<file path="src/rtl/message_receiver_pkg.sv">
// Shared types and frame layout for the serial message receiver.
// The frame is 9 bits: start, 5 data bits (LSB first), even parity, then 2 stop bits.
package message_receiver_pkg;

   typedef enum logic [1:0] {
      IDLE  = 2'd0,
      START = 2'd1,
      DATA  = 2'd2,
      DONE  = 2'd3
   } rx_state_t;

   localparam int DATA_BITS   = 5;
   localparam int FRAME_BITS  = 9;
   localparam int SAMPLE_BITS = 8;

   localparam int START_POS = 0;
   localparam int PAR_POS   = 6;
   localparam int STOP0_POS = 7;
   localparam int STOP1_POS = 8;

endpackage

</file>
<file path="src/rtl/rx_bit_timer.sv">
// Bit-period timer. It counts while enabled and wraps at the terminal count of
// the selected period: half a bit for start-bit centring, otherwise a full bit.
module rx_bit_timer #(
   parameter int BIT_CYCLES = 1024,
   parameter int CNT_W      = 10
) (
   input  logic clk,
   input  logic rst,
   input  logic clr,
   input  logic en,
   input  logic half,
   output logic half_tc,
   output logic full_tc
);

   localparam logic [CNT_W-1:0] HALF_LAST = CNT_W'(BIT_CYCLES / 2 - 1);
   localparam logic [CNT_W-1:0] FULL_LAST = CNT_W'(BIT_CYCLES - 1);

   logic [CNT_W-1:0] cnt_reg;
   logic             wrap;

   assign half_tc = (cnt_reg == HALF_LAST);
   assign full_tc = (cnt_reg == FULL_LAST);
   assign wrap    = half ? half_tc : full_tc;

   always_ff @(posedge clk or negedge rst) begin
      if (!rst) begin
         cnt_reg <= '0;
      end else if (clr) begin
         cnt_reg <= '0;
      end else if (en) begin
         cnt_reg <= wrap ? '0 : cnt_reg + 1'b1;
      end
   end

endmodule

</file>
<file path="src/rtl/message_receiver.sv">
// Serial-to-parallel receiver for the 9-bit message frame: synchronises the line,
// centres on the start bit, samples 8 further bits and reports message plus error flags.
module message_receiver
   import message_receiver_pkg::*;
#(
   parameter int BIT_CYCLES = 1024,
   parameter int CNT_W      = 10
) (
   input  logic                  clk,
   input  logic                  rst,
   input  logic                  in_main,
   output logic [DATA_BITS-1:0]  msg_out,
   output logic [FRAME_BITS-1:0] frame_out,
   output logic                  valid,
   output logic                  parity_err,
   output logic                  frame_err,
   output logic                  busy
);

   rx_state_t             state_reg, state_next;
   logic                  sync1_reg, sync_in_reg, prev_in_reg;
   logic [FRAME_BITS-1:0] frame_reg;
   logic [2:0]            bit_idx_reg;
   logic                  tmr_clr, tmr_en, tmr_half, half_tc, full_tc;
   logic                  start_ok, bit_take, done;

   rx_bit_timer #(
      .BIT_CYCLES(BIT_CYCLES),
      .CNT_W     (CNT_W)
   ) u_timer (
      .clk    (clk),
      .rst    (rst),
      .clr    (tmr_clr),
      .en     (tmr_en),
      .half   (tmr_half),
      .half_tc(half_tc),
      .full_tc(full_tc)
   );

   always_ff @(posedge clk or negedge rst) begin
      if (!rst) begin
         sync1_reg   <= 1'b1;
         sync_in_reg <= 1'b1;
         prev_in_reg <= 1'b1;
         state_reg   <= IDLE;
      end else begin
         sync1_reg   <= in_main;
         sync_in_reg <= sync1_reg;
         prev_in_reg <= sync_in_reg;
         state_reg   <= state_next;
      end
   end

   always_comb begin
      state_next = state_reg;
      tmr_clr    = 1'b0;
      tmr_en     = 1'b0;
      tmr_half   = 1'b0;
      start_ok   = 1'b0;
      bit_take   = 1'b0;
      done       = 1'b0;
      case (state_reg)
         IDLE: begin
            tmr_clr = 1'b1;
            // Only a fresh 1->0 transition starts a frame; a line stuck low does not.
            if (prev_in_reg && !sync_in_reg) state_next = START;
         end
         START: begin
            tmr_en   = 1'b1;
            tmr_half = 1'b1;
            if (half_tc) begin
               if (!sync_in_reg) begin
                  state_next = DATA;
                  tmr_clr    = 1'b1;
                  start_ok   = 1'b1;
               end else begin
                  state_next = IDLE;
               end
            end
         end
         DATA: begin
            tmr_en = 1'b1;
            if (full_tc) begin
               bit_take = 1'b1;
               if (bit_idx_reg == 3'(SAMPLE_BITS - 1)) state_next = DONE;
            end
         end
         DONE: begin
            tmr_clr    = 1'b1;
            done       = 1'b1;
            state_next = IDLE;
         end
         default: state_next = IDLE;
      endcase
   end

   always_ff @(posedge clk or negedge rst) begin
      if (!rst) begin
         frame_reg   <= '0;
         bit_idx_reg <= '0;
         msg_out     <= '0;
         frame_out   <= '0;
         valid       <= 1'b0;
         parity_err  <= 1'b0;
         frame_err   <= 1'b0;
      end else begin
         valid <= done;
         if (start_ok) begin
            frame_reg   <= '0;
            bit_idx_reg <= '0;
         end else if (bit_take) begin
            frame_reg[{1'b0, bit_idx_reg} + 4'd1] <= sync_in_reg;
            bit_idx_reg                           <= bit_idx_reg + 3'd1;
         end
         if (done) begin
            msg_out    <= frame_reg[PAR_POS-1:START_POS+1];
            frame_out  <= frame_reg;
            parity_err <= ^frame_reg[PAR_POS:START_POS+1];
            frame_err  <= ~(frame_reg[STOP0_POS] & frame_reg[STOP1_POS]);
         end
      end
   end

   assign busy = (state_reg != IDLE);

endmodule
</file>
<file path="config.mk">
export PLATFORM = asap7
export DESIGN_NAME = message_receiver
export DESIGN_NICKNAME = d
export VERILOG_FILES = /design/src/rtl/message_receiver_pkg.sv /design/src/rtl/rx_bit_timer.sv /design/src/rtl/message_receiver.sv
export SDC_FILE = /design/constraint.sdc
export NUM_CORES = 1
export LEC_CHECK = 0
export BUFFER_PORTS_ARGS = -buffer_cell BUFx2_ASAP7_75t_R
export CAP_MARGIN = 20
export CORE_ASPECT_RATIO = 0.5
export CORE_MARGIN = 1
export CORE_UTILIZATION = 61
export CORNER = BC
export CTS_BUF_LIST = BUFx8_ASAP7_75t_R
export DETAILED_ROUTE_END_ITERATION = 8
export PLACE_DENSITY = 0.9
export SLEW_MARGIN = 10
export SYNTH_ARGS = -nofsm -noshare
export SYNTH_HDL_FRONTEND = slang
export SYNTH_SLANG_ARGS = --single-unit
export TNS_END_PERCENT = 30
</file>
<file path="constraint.sdc">
# times in ps, capacitances in fF
create_clock -name clk -period 280 [get_ports clk]
set_clock_uncertainty 20 [all_clocks]
set_input_delay 28 -clock clk [delete_from_list [all_inputs] [get_ports clk]]
set_output_delay 28 -clock clk [all_outputs]
set_load 1 [all_outputs]
</file>
==> results.md, run 1 <==
- Largest register FFs: 10
- Reg2Reg Depth: 4
- Commonest cells post-synth: 37 x DFFASRHQNx1, 21 x INVx1, 18 x NAND2x1
- Slew headroom: 59.5%
- Final net count: around 250
- Area of the die: 80.6 um2
- Max FO, Critical Path: 15
- Setup violators final: 0
- Arrival @ worst endpoint: approximately 240 ps
- Worst-margin pin slew: about 130 ps
- Synthesized instance count: about 200
- M4 WL: ~67 um
- Mapped cell area: a little under 30 um2
- Fillers: approximately 210
- Area leader, netlist: DFFASRHQNx1
- RSZ-0062 raised after global routing: no
- CTS tree: done
- Detailed Routing Iterations Pass 1: 4
- #FFs+latches synth: 37
- PD cells: 13300 nW/um2
- Min-Delay Path Class: in -> async
- Setup TNS: 0 ps
- Ys async rst share: 100%
- Starting Density: 65.2%
- Max Clk Rate: 4190 MHz
- Total GRT Usage: roughly 7.6%
- Post-DP HPWL: 333 um
- Core ar.: between 40 and 50 um2
- DRC: 0
- Multi-input logic area: approximately 12 um2
- Drt wl/cell: 1.69 um
- Ys flop type: DFFASRHQNx1
- M3 wire length: 244 um
- Reg clk slew, reported paths: between 10 and 15 ps
- Warnings, synthesis: 1
- Die Y: 6.87 um
- Synth area leaders: DFFASRHQNx1 49%, NAND2x1 5.4%, OA21x2 4.2%, OAI21x1 3.6%, BUFx2 3.5%
- Leakage power: ~0.017 uW
- TritonCTS buffer count: 5
- Final Worst Setup Slack: roughly 41 ps
- Area share of the leading cell type in the synthesized netlist: 48.5%
- Worst endpoint required time: around 280 ps
- Vias after detailed routing: slightly below 2000
- Simple-Gate Fraction of Synth Area: around 24%
- Layout area overhead: 13.7%
- DP Worst Slack: 45.7 ps
- First-pass GRT wire length: 807 um
- Rows: 17
- Critical path capture point type: flop
- Non-filler instance count after layout: 280
- Number of global-route vias before repair: roughly 1800
- Root buffer cell: BUFx8
- Final worst path period share: approximately 85%
- Drt initial violations: slightly above 80
- Grt ovf: 0
- Routed WL: around 470 um
- XOR/XNOR share of the synthesized area: roughly 4.4%
- Largest family of logic cells by synthesized area: simple AND/OR/NAND/NOR gates
- M2 WL: 153 um
- Adder-cell share of the synthesized area: 0%
- R2r startpoint: u_timer.cnt_reg[0]
- Clk sinks: 37
- Max-cap violation count: 0
- # diodes: 0
- Gpl congestion: about 0.53
- Placed cell count: 268
- CP startpoint kind: flop
- Most common cell in the netlist: DFFASRHQNx1
- Largest net degree at the start of global routing: 38
- Classification of the worst setup path: reg -> reg
- Maximum clock path buffer count: 2
- Share of layout cells above drive strength 1: around 26%
- Compound-Gate Fraction of Synth Area: 14.2%
- Final ANT Viol Nets: 0
- Postcts setup bufs: 0
- Port bufs: 19
- Total power: around 440 uW
- Netlist cell types: 32
- Reg2reg end: state_reg[0]
- Worst-skew pair later-pin latency: about 36 ps
- Drt via density: 6.95
- R2r setup slk: around 40 ps
- Max-slew violation count: 0
- Max H-tree Level: 2
- Reg area: roughly 14 um2
- Status: finished, final reports clean
- Min Tclk post-route: approximately 240 ps
- # IOs: 21
- Syn_area_per_cell: 0.148 um2
- Die Wd: 11.7 um
- Count of final hold-check violations: 0
- Register area share after synthesis: 48.5%
- Worst ir drop on vdd: slightly below 5 mV
[cell families after synthesis]
kind of cell              Yosys count
other                               2
AOI/OAI and AO/OA                  39
xor gates and xnor gates            8
and+or+nand+nor                    71
buffers and inverters              39
DFF                                37
[final cells by class]
type / count / share of cell area [%]
tap: 34 / 3.02
multi-input combinational: 118 / 37.6
timing repair buffer: 23 / 5.10
clock buffer: 6 / 3.19
clock inverter: 2 / 0.355
sequential: 37 / 42.7
inverter: 22 / 2.97
tie: 38 / 5.06
[repair_timing]
| item | in CTS | in global routing |
|---|---|---|
| hold endpoints to repair | 35 | 0 |
| resized for setup | 0 | 0 |
| hold buffers | 4 | 0 |
[metrics by stage]
step,utilization [%],hold WS (ps),area [um2]
final,74.1,2.56,32.9
after global routing,74.1,6.40,32.9
after CTS,74.1,6.08,32.9
after detailed placement,70.8,9.27,31.4
after global placement,70.8,9.06,31.4
after floorplan,-,-17.8,30.5
[worst max-delay path by stage]
| stage | to | cells after the start | from | slack [ps] |
|---|---|---|---|---|
| 2_1_floorplan | frame_reg[3] | 6 | u_timer.cnt_reg[0] | 74 |
| 3_3_place_gp | state_reg[0] | 4 | u_timer.cnt_reg[0] | 50 |
| 3_5_place_dp | state_reg[0] | 4 | u_timer.cnt_reg[0] | 46 |
| 4_1_cts | state_reg[0] | 4 | u_timer.cnt_reg[0] | 44 |
| 5_1_grt | state_reg[0] | 4 | u_timer.cnt_reg[0] | 37 |
| 6_report | state_reg[0] | 4 | u_timer.cnt_reg[0] | 41 |
[where the power goes]
part | leakage, uW | internal [uW] | switching (uW)
registers | 0.00390 | 164 | 26.1
logic | 0.0120 | 44.0 | 34.6
clock network | 0.000978 | 99.3 | 68.2
total | 0.0169 | 307 | 129
[per-layer routing]
metal / vias to the layer above / share of wire, % / GRT usage (%)
M1: 732 / - / -
M2: 1050 / 32 / 16.4
M3: 150 / 51 / 15.9
M4: 15 / 14 / 3.14
M5: 0 / 1.9 / 1.71
M6: 0 / 0 / 0
M7: - / 0 / 0
[placed cells by master, fill, tap and decap left out]
cell type,n
OR5x1,5
OA211x2,2
AND2x2,3
OR4x1,6
BUFx2,23
TIEHIx1,37
OR2x2,1
NOR2x1,2
OR2x6,1
AO32x1,1
TIELOx1,1
OR4x2,2
OR3x1,8
AND3x1,11
XNOR2x2,4
AO21x2,1
NOR3x1,1
INVx3,1
AO21x1,11
INVx1,22
AND5x1,7
AND4x1,4
INVx2,1
BUFx8,6
OR3x4,1
AOI211x1,1
DFFASRHQNx1,37
NAND2x1,18
XOR2x2,4
OR3x2,1
OA21x2,12
AOI21x1,2
OAI21x1,9
[worst max-delay path, cell delays in order (launching register included)]
cell and delay [ps]:
DFFASRHQNx1 54, OR4x1 54, NOR3x1 53, AO21x1 22, OA211x2 19
(Power assumes the default switching activity.)
==> inputs of run 2 (changes only) <==
--- a/config.mk
+++ b/config.mk
@@ -6,14 +6,12 @@
 export NUM_CORES = 1
 export LEC_CHECK = 0
 export BUFFER_PORTS_ARGS = -buffer_cell BUFx2_ASAP7_75t_R
-export CAP_MARGIN = 20
 export CORE_ASPECT_RATIO = 0.5
 export CORE_MARGIN = 1
-export CORE_UTILIZATION = 61
+export CORE_UTILIZATION = 59
 export CORNER = BC
-export CTS_BUF_LIST = BUFx8_ASAP7_75t_R
 export DETAILED_ROUTE_END_ITERATION = 8
-export PLACE_DENSITY = 0.9
+export PLACE_DENSITY = 0.88
 export SLEW_MARGIN = 10
 export SYNTH_ARGS = -nofsm -noshare
 export SYNTH_HDL_FRONTEND = slang
==> results.md, run 2 (synthesis gave the netlist of run 1 again) <==
- Port bufs: 19 (unchanged)
- CP startpoint kind: flop (unchanged)
- Final worst path period share: 85.4% (was 85.3%)
- Clk sinks: 37 (unchanged)
- Slew headroom: 65.5% (was 59.5%)
- Cell-internal power: 259 uW (was 307 uW)
- Total net switching power: 127 uW (was 129 uW)
- Slowest cell delay on critical path: 57 ps (was 54 ps)
- Max Clk Rate: 4180 MHz (was 4190 MHz)
- DP Worst Slack: 47.1 ps (was 45.7 ps)
- R2r startpoint: u_timer.cnt_reg[0] (unchanged)
- Worst-margin pin slew: 110 ps (was 130 ps)
- Area of the die: 82.7 um2 (was 80.6 um2)
- Count of final hold-check violations: 0 (unchanged)
- Vias after detailed routing: 1943 (was 1947)
- Drt initial violations: 47 (was 82)
- DRC: 0 (unchanged)
- Die Wd: 11.9 um (was 11.7 um)
- Status: finished, final reports clean (unchanged)
- Crit path from: u_timer.cnt_reg[0] (unchanged)
- Drt via density: 6.82 (was 6.95)
- CP Cell Sequence: OR4x1, NOR3x1, AO21x1, OA211x2 (unchanged)
- Drt wl/cell: 1.60 um (was 1.69 um)
- R2r setup slk: 41 ps (about the same)
- Detailed Routing Iterations Pass 1: 4 (unchanged)
- Number of global-route vias before repair: 1749 (was 1787)
- Min-Delay Path Class: in -> async (unchanged)
- Max-cap violation count: 0 (unchanged)
- Largest net degree at the start of global routing: 34 (was 38)
- Final Worst Setup Slack: 40.9 ps (was 41.2 ps)
- M2 WL: 156 um (was 153 um)
- Sequential share of power: 48.6% (was 43.5%)
- Critical path capture point type: flop (unchanged)
- Switching share of total power: 32.8% (was 29.6%)
- Worst ir drop on vdd: 5.01 mV (was 4.82 mV)
- Max H-tree Level: 2 (unchanged)
- Final ANT Viol Nets: 0 (unchanged)
- Classification of the worst setup path: reg -> reg (unchanged)
- Post-DP HPWL: 319 um (was 333 um)
- TritonCTS buffer count: 5 (unchanged)
- First-pass GRT wire length: 792 um (was 807 um)
- Gpl congestion: 0.532 (about the same)
- Largest register FFs: 10 (unchanged)
- Reg clk slew, reported paths: 26 ps (was 11 ps)
- Crit-path leading delay family: simple AND/OR/NAND/NOR gates (unchanged)
- Arrival @ worst endpoint: 246 ps (was 241 ps)
- Total GRT Usage: 7.39% (was 7.61%)
- Starting Density: 60.5% (was 65.2%)
- Rows: 18 (was 17)
- Share of layout cells above drive strength 1: 26.9% (was 25.6%)
- Core ar.: 47.8 um2 (was 44.4 um2)
- Worst endpoint required time: 287 ps (was 282 ps)
- Most frequent cells in the layout: 37 x DFFASRHQNx1, 37 x TIEHIx1, 31 x BUFx2 (was 37 x DFFASRHQNx1, 37 x TIEHIx1, 23 x BUFx2)
- End-of-flow core utilization: 68.5% (was 74.1%)
- Leakage power: 0.0166 uW (was 0.0169 uW)
- CP max-delay cell: DFFASRHQNx1 (unchanged)
- M4 WL: 58 um (was 67 um)
- Routed WL: 455 um (was 474 um)
- Maximum clock path buffer count: 2 (unchanged)
- # IOs: 21 (unchanged)
- Die Y: 6.95 um (was 6.87 um)
- Final net count: 251 (was 248)
- Grt ovf: 0 (unchanged)
- Layout area overhead: 13.2% (was 13.7%)
- Setup TNS: 0 ps (unchanged)
- RSZ-0062 raised after global routing: no (unchanged)
- Buf/Inv on CP: 0 (unchanged)
- PD cells: 11800 nW/um2 (was 13300 nW/um2)
- M3 wire length: 225 um (was 244 um)
- Setup violators final: 0 (unchanged)
- CTS tree: done (unchanged)
- # diodes: 0 (unchanged)
- Max FO, Critical Path: 15 (unchanged)
- Worst hold slack: 7.06 ps (was 2.56 ps)
- Comb power frac: 20.2% (was 18.0%)
- Clock power frac: 31.2% (was 38.4%)
- Worst-skew pair later-pin latency: 39 ps (was 36 ps)
- Max-slew violation count: 0 (unchanged)
- Root buffer cell: BUFx2 (was BUFx8)
- Min Tclk post-route: 239 ps (about the same)
==> run 2: worst paths after layout <==
| check | end | cells past startpoint |
|---|---|---|
| max in group asynchronous | frame_out[5] | 4 |
| setup / recovery | state_reg[0] | 4 |
| hold reg to reg | sync_in_reg | 1 |
| setup reg to reg | state_reg[0] | 4 |
| min in group clk | sync_in_reg | 1 |
| hold / removal | msg_out[3] | 3 |
==> run 2: area by class of cell <==
cell class	instances	area (um2)
Sequential cell	37	14.0
Tap cell	36	1.05
Inverter	22	0.977
Fill cell	241	15.0
Tie cell	38	1.66
Multi-Input combinational cell	118	12.4
Timing Repair Buffer	26	1.90
Clock buffer	6	0.598
Clock inverter	2	0.146
==> run 2: power by group through the flow <==
stage | clock, uW | combinational [uW] | sequential [uW]
5_1_grt | 130 | 81.9 | 190
2_1_floorplan | 0 | 71.9 | 189
3_3_place_gp | 0 | 74.1 | 190
3_5_place_dp | 0 | 75.0 | 192
6_report | 120 | 77.9 | 187
4_1_cts | 122 | 77.6 | 188
==> run 2: what timing repair did <==
action / 4_1_cts / 5_1_grt
hold endpoints to repair: 35 / 0
gates resized for setup: 0 / 0
setup buffers: 0 / 0
hold buffers: 7 / 0
==> run 2: tightest hold or removal path, cell delays in order <==
cell	delay (ps)
BUFx2	10
BUFx2	11
BUFx2	45
==> run 2: per-layer routing <==
metal	track usage (%)	part of all wire [%]	vias to the layer above
M1	-	-	738
M2	16.9	34	1046
M3	14.2	49	133
M4	2.72	13	24
M5	2.68	2.9	2
M6	0	0	0
M7	0	0	-
==> run 2: stage by stage <==
stage               instance area (um2)  cells  total power, uW
floorplan                          30.5    232              261
global placement                   31.5    270              264
detailed placement                 31.5    270              267
CTS                                32.7    285              387
global route                       32.7    285              402
finish                             32.7    285              386
==> inputs of run 3 (changes only) <==
--- a/config.mk
+++ b/config.mk
@@ -11,6 +11,7 @@
 export CORE_UTILIZATION = 59
 export CORNER = BC
 export DETAILED_ROUTE_END_ITERATION = 8
+export HOLD_SLACK_MARGIN = 2.0
 export PLACE_DENSITY = 0.88
 export SLEW_MARGIN = 10
 export SYNTH_ARGS = -nofsm -noshare
==> constraint.sdc (replaced) <==
# times in ps, capacitances in fF
create_clock -name clk -period 260 [get_ports clk]
set_clock_uncertainty 20 [all_clocks]
set_input_delay 26 -clock clk [delete_from_list [all_inputs] [get_ports clk]]
set_output_delay 26 -clock clk [all_outputs]
set_load 1 [all_outputs]
==> results.md, run 3 (synthesis gave the netlist of run 1 again) <==
- Worst-skew pair later-pin latency: 40 ps (was 39 ps)
- PostCTS Resize Cnt: 0 (unchanged)
- Max FO, Critical Path: 10 (was 15)
- Total net switching power: 140 uW (was 127 uW)
- Arrival @ worst endpoint: 231 ps (was 246 ps)
- Drt initial violations: 51 (was 47)
- Die Y: 6.95 um (unchanged)
- # diodes: 0 (unchanged)
- Worst-margin pin slew: 74.2 ps (was 110 ps)
- Sequential share of power: 49.2% (was 48.6%)
- Setup TNS: 0 ps (unchanged)
- Largest net degree at the start of global routing: 23 (was 34)
- Final net count: 255 (was 251)
- Switching share of total power: 34.0% (was 32.8%)
- DRC: 0 (unchanged)
- RSZ-0062 raised after global routing: no (unchanged)
- Min Tclk post-route: 224 ps (was 239 ps)
- Final worst path period share: 86.1% (was 85.4%)
- Leakage power: 0.0169 uW (was 0.0166 uW)
- Most frequent cells in the layout: 37 x DFFASRHQNx1, 37 x TIEHIx1, 32 x BUFx2 (was 37 x DFFASRHQNx1, 37 x TIEHIx1, 31 x BUFx2)
- Setup violators final: 0 (unchanged)
- Classification of the worst setup path: reg -> reg (unchanged)
- Area of the die: 82.7 um2 (unchanged)
- Core ar.: 47.8 um2 (unchanged)
- Max H-tree Level: 2 (unchanged)
- Count of final hold-check violations: 0 (unchanged)
- Clock power frac: 30.1% (was 31.2%)
- Share of layout cells above drive strength 1: 28.1% (was 26.9%)
- Cell-internal power: 271 uW (was 259 uW)
- Drt wl/cell: 1.72 um (was 1.60 um)
- PD cells: 12500 nW/um2 (was 11800 nW/um2)
- Post-DP HPWL: 357 um (was 319 um)
- Min-Delay Path Class: in -> async (unchanged)
- Max-cap violation count: 0 (unchanged)
- Total GRT Usage: 7.90% (was 7.39%)
- Postcts setup bufs: 0 (unchanged)
- Placed cell count: 273 (was 270)
- First-pass GRT wire length: 842 um (was 792 um)
- Routed WL: 496 um (was 455 um)
- Clk sinks: 37 (unchanged)
- CTS tree: done (unchanged)
- Slew headroom: 76.8% (was 65.5%)
- Layout area overhead: 14.2% (was 13.2%)
- Maximum clock path buffer count: 2 (unchanged)
- Final ANT Viol Nets: 0 (unchanged)
- Gpl congestion: 0.542 (was 0.532)
- Largest register FFs: 10 (unchanged)
- Max Clk Rate: 4470 MHz (was 4180 MHz)
- Port bufs: 19 (unchanged)
- Max-slew violation count: 0 (unchanged)
- Drt via density: 6.81 (was 6.82)
- Number of global-route vias before repair: 1820 (was 1749)
- Worst ir drop on vdd: 5.09 mV (was 5.01 mV)
- Comb power frac: 20.6% (was 20.2%)
- CP startpoint kind: flop (unchanged)
- Die Wd: 11.9 um (unchanged)
- Critical path capture point type: flop (unchanged)
- Vias after detailed routing: 1967 (was 1943)
- Worst endpoint required time: 267 ps (was 287 ps)
- Non-filler instance count after layout: 289 (was 285)
- Root buffer cell: BUFx2 (unchanged)
- Rows: 18 (unchanged)
- Detailed Routing Iterations Pass 1: 4 (unchanged)
- # IOs: 21 (unchanged)
- Starting Density: 60.5% (unchanged)
- Grt ovf: 0 (unchanged)
- Hold Buf Count CTS: 8 (was 7)
- TritonCTS buffer count: 5 (unchanged)
- Status: finished, final reports clean (unchanged)
- Reg clk slew, reported paths: 28 ps (was 26 ps)
run 3: cell count changes in the layout (fill, tap and decap cells not counted):
| cell | change |
|---|---|
| BUFx12 | -1 |
| BUFx2 | +1 |
| BUFx3 | +3 |
| BUFx8 | +1 |
| INVx3 | -1 |
| INVx4 | +1 |
run 3: critical path, cell delays in order, from the launching register on:
cell	delay (ps)
DFFASRHQNx1	57
OR4x1	53
NOR3x1	29
BUFx3	28
AOI21x1	12
AOI211x1	12
run 3: path summary, 6_finish.rpt:
path | from | slack [ps] | end | depth (start not counted)
max | u_timer.cnt_reg[0] | 36 | bit_idx_reg[2] | 5
min in group clk | in_main | 11 | sync1_reg | 5
min | rst | 11 | msg_out[2] | 5
max in group asynchronous | rst | 169 | sync_in_reg | 5
max reg2reg | u_timer.cnt_reg[0] | 36 | bit_idx_reg[2] | 5
min reg2reg | sync1_reg | 13 | sync_in_reg | 1
run 3: final cells by class:
class | instances | area (um2)
clock inverter | 2 | 0.160
multi-input combinational | 118 | 12.4
tap | 36 | 1.05
tie | 38 | 1.66
sequential | 37 | 14.0
clock buffer | 6 | 0.539
timing repair buffer | 30 | 2.23
inverter | 22 | 0.977
fill | 235 | 14.8
run 3: power by group through the flow:
| stage | logic (uW) | clock network [uW] | registers [uW] |
|---|---|---|---|
| detailed placement | 81.8 | 0 | 207 |
| floorplan | 77.5 | 0 | 203 |
| global route | 89.3 | 132 | 204 |
| finish | 84.9 | 124 | 202 |
| CTS | 84.6 | 125 | 202 |
| global placement | 79.9 | 0 | 206 |
run 3: stage by stage:
| step | utilization (%) | worst slack, ps | total power [uW] | hold WS (ps) | area [um2] |
|---|---|---|---|---|---|
| 2_1_floorplan | - | 53.7 | 281 | -19.8 | 30.5 |
| 3_3_place_gp | 66.4 | 44.8 | 285 | 7.15 | 31.7 |
| 3_5_place_dp | 66.4 | 40.7 | 288 | 7.46 | 31.7 |
| 4_1_cts | 69.1 | 36.4 | 412 | 10.1 | 33.0 |
| 5_1_grt | 69.1 | 29.0 | 425 | 9.78 | 33.0 |
| 6_report | 69.1 | 36.2 | 411 | 11.1 | 33.0 |
run 3: layer usage:
metal,up-vias,track usage (%),wire [um]
M7,-,0,0
M6,0,0,0
M5,0,2.11,10
M4,18,2.62,50
M3,125,17.0,261
M2,1078,16.8,173
M1,746,-,-
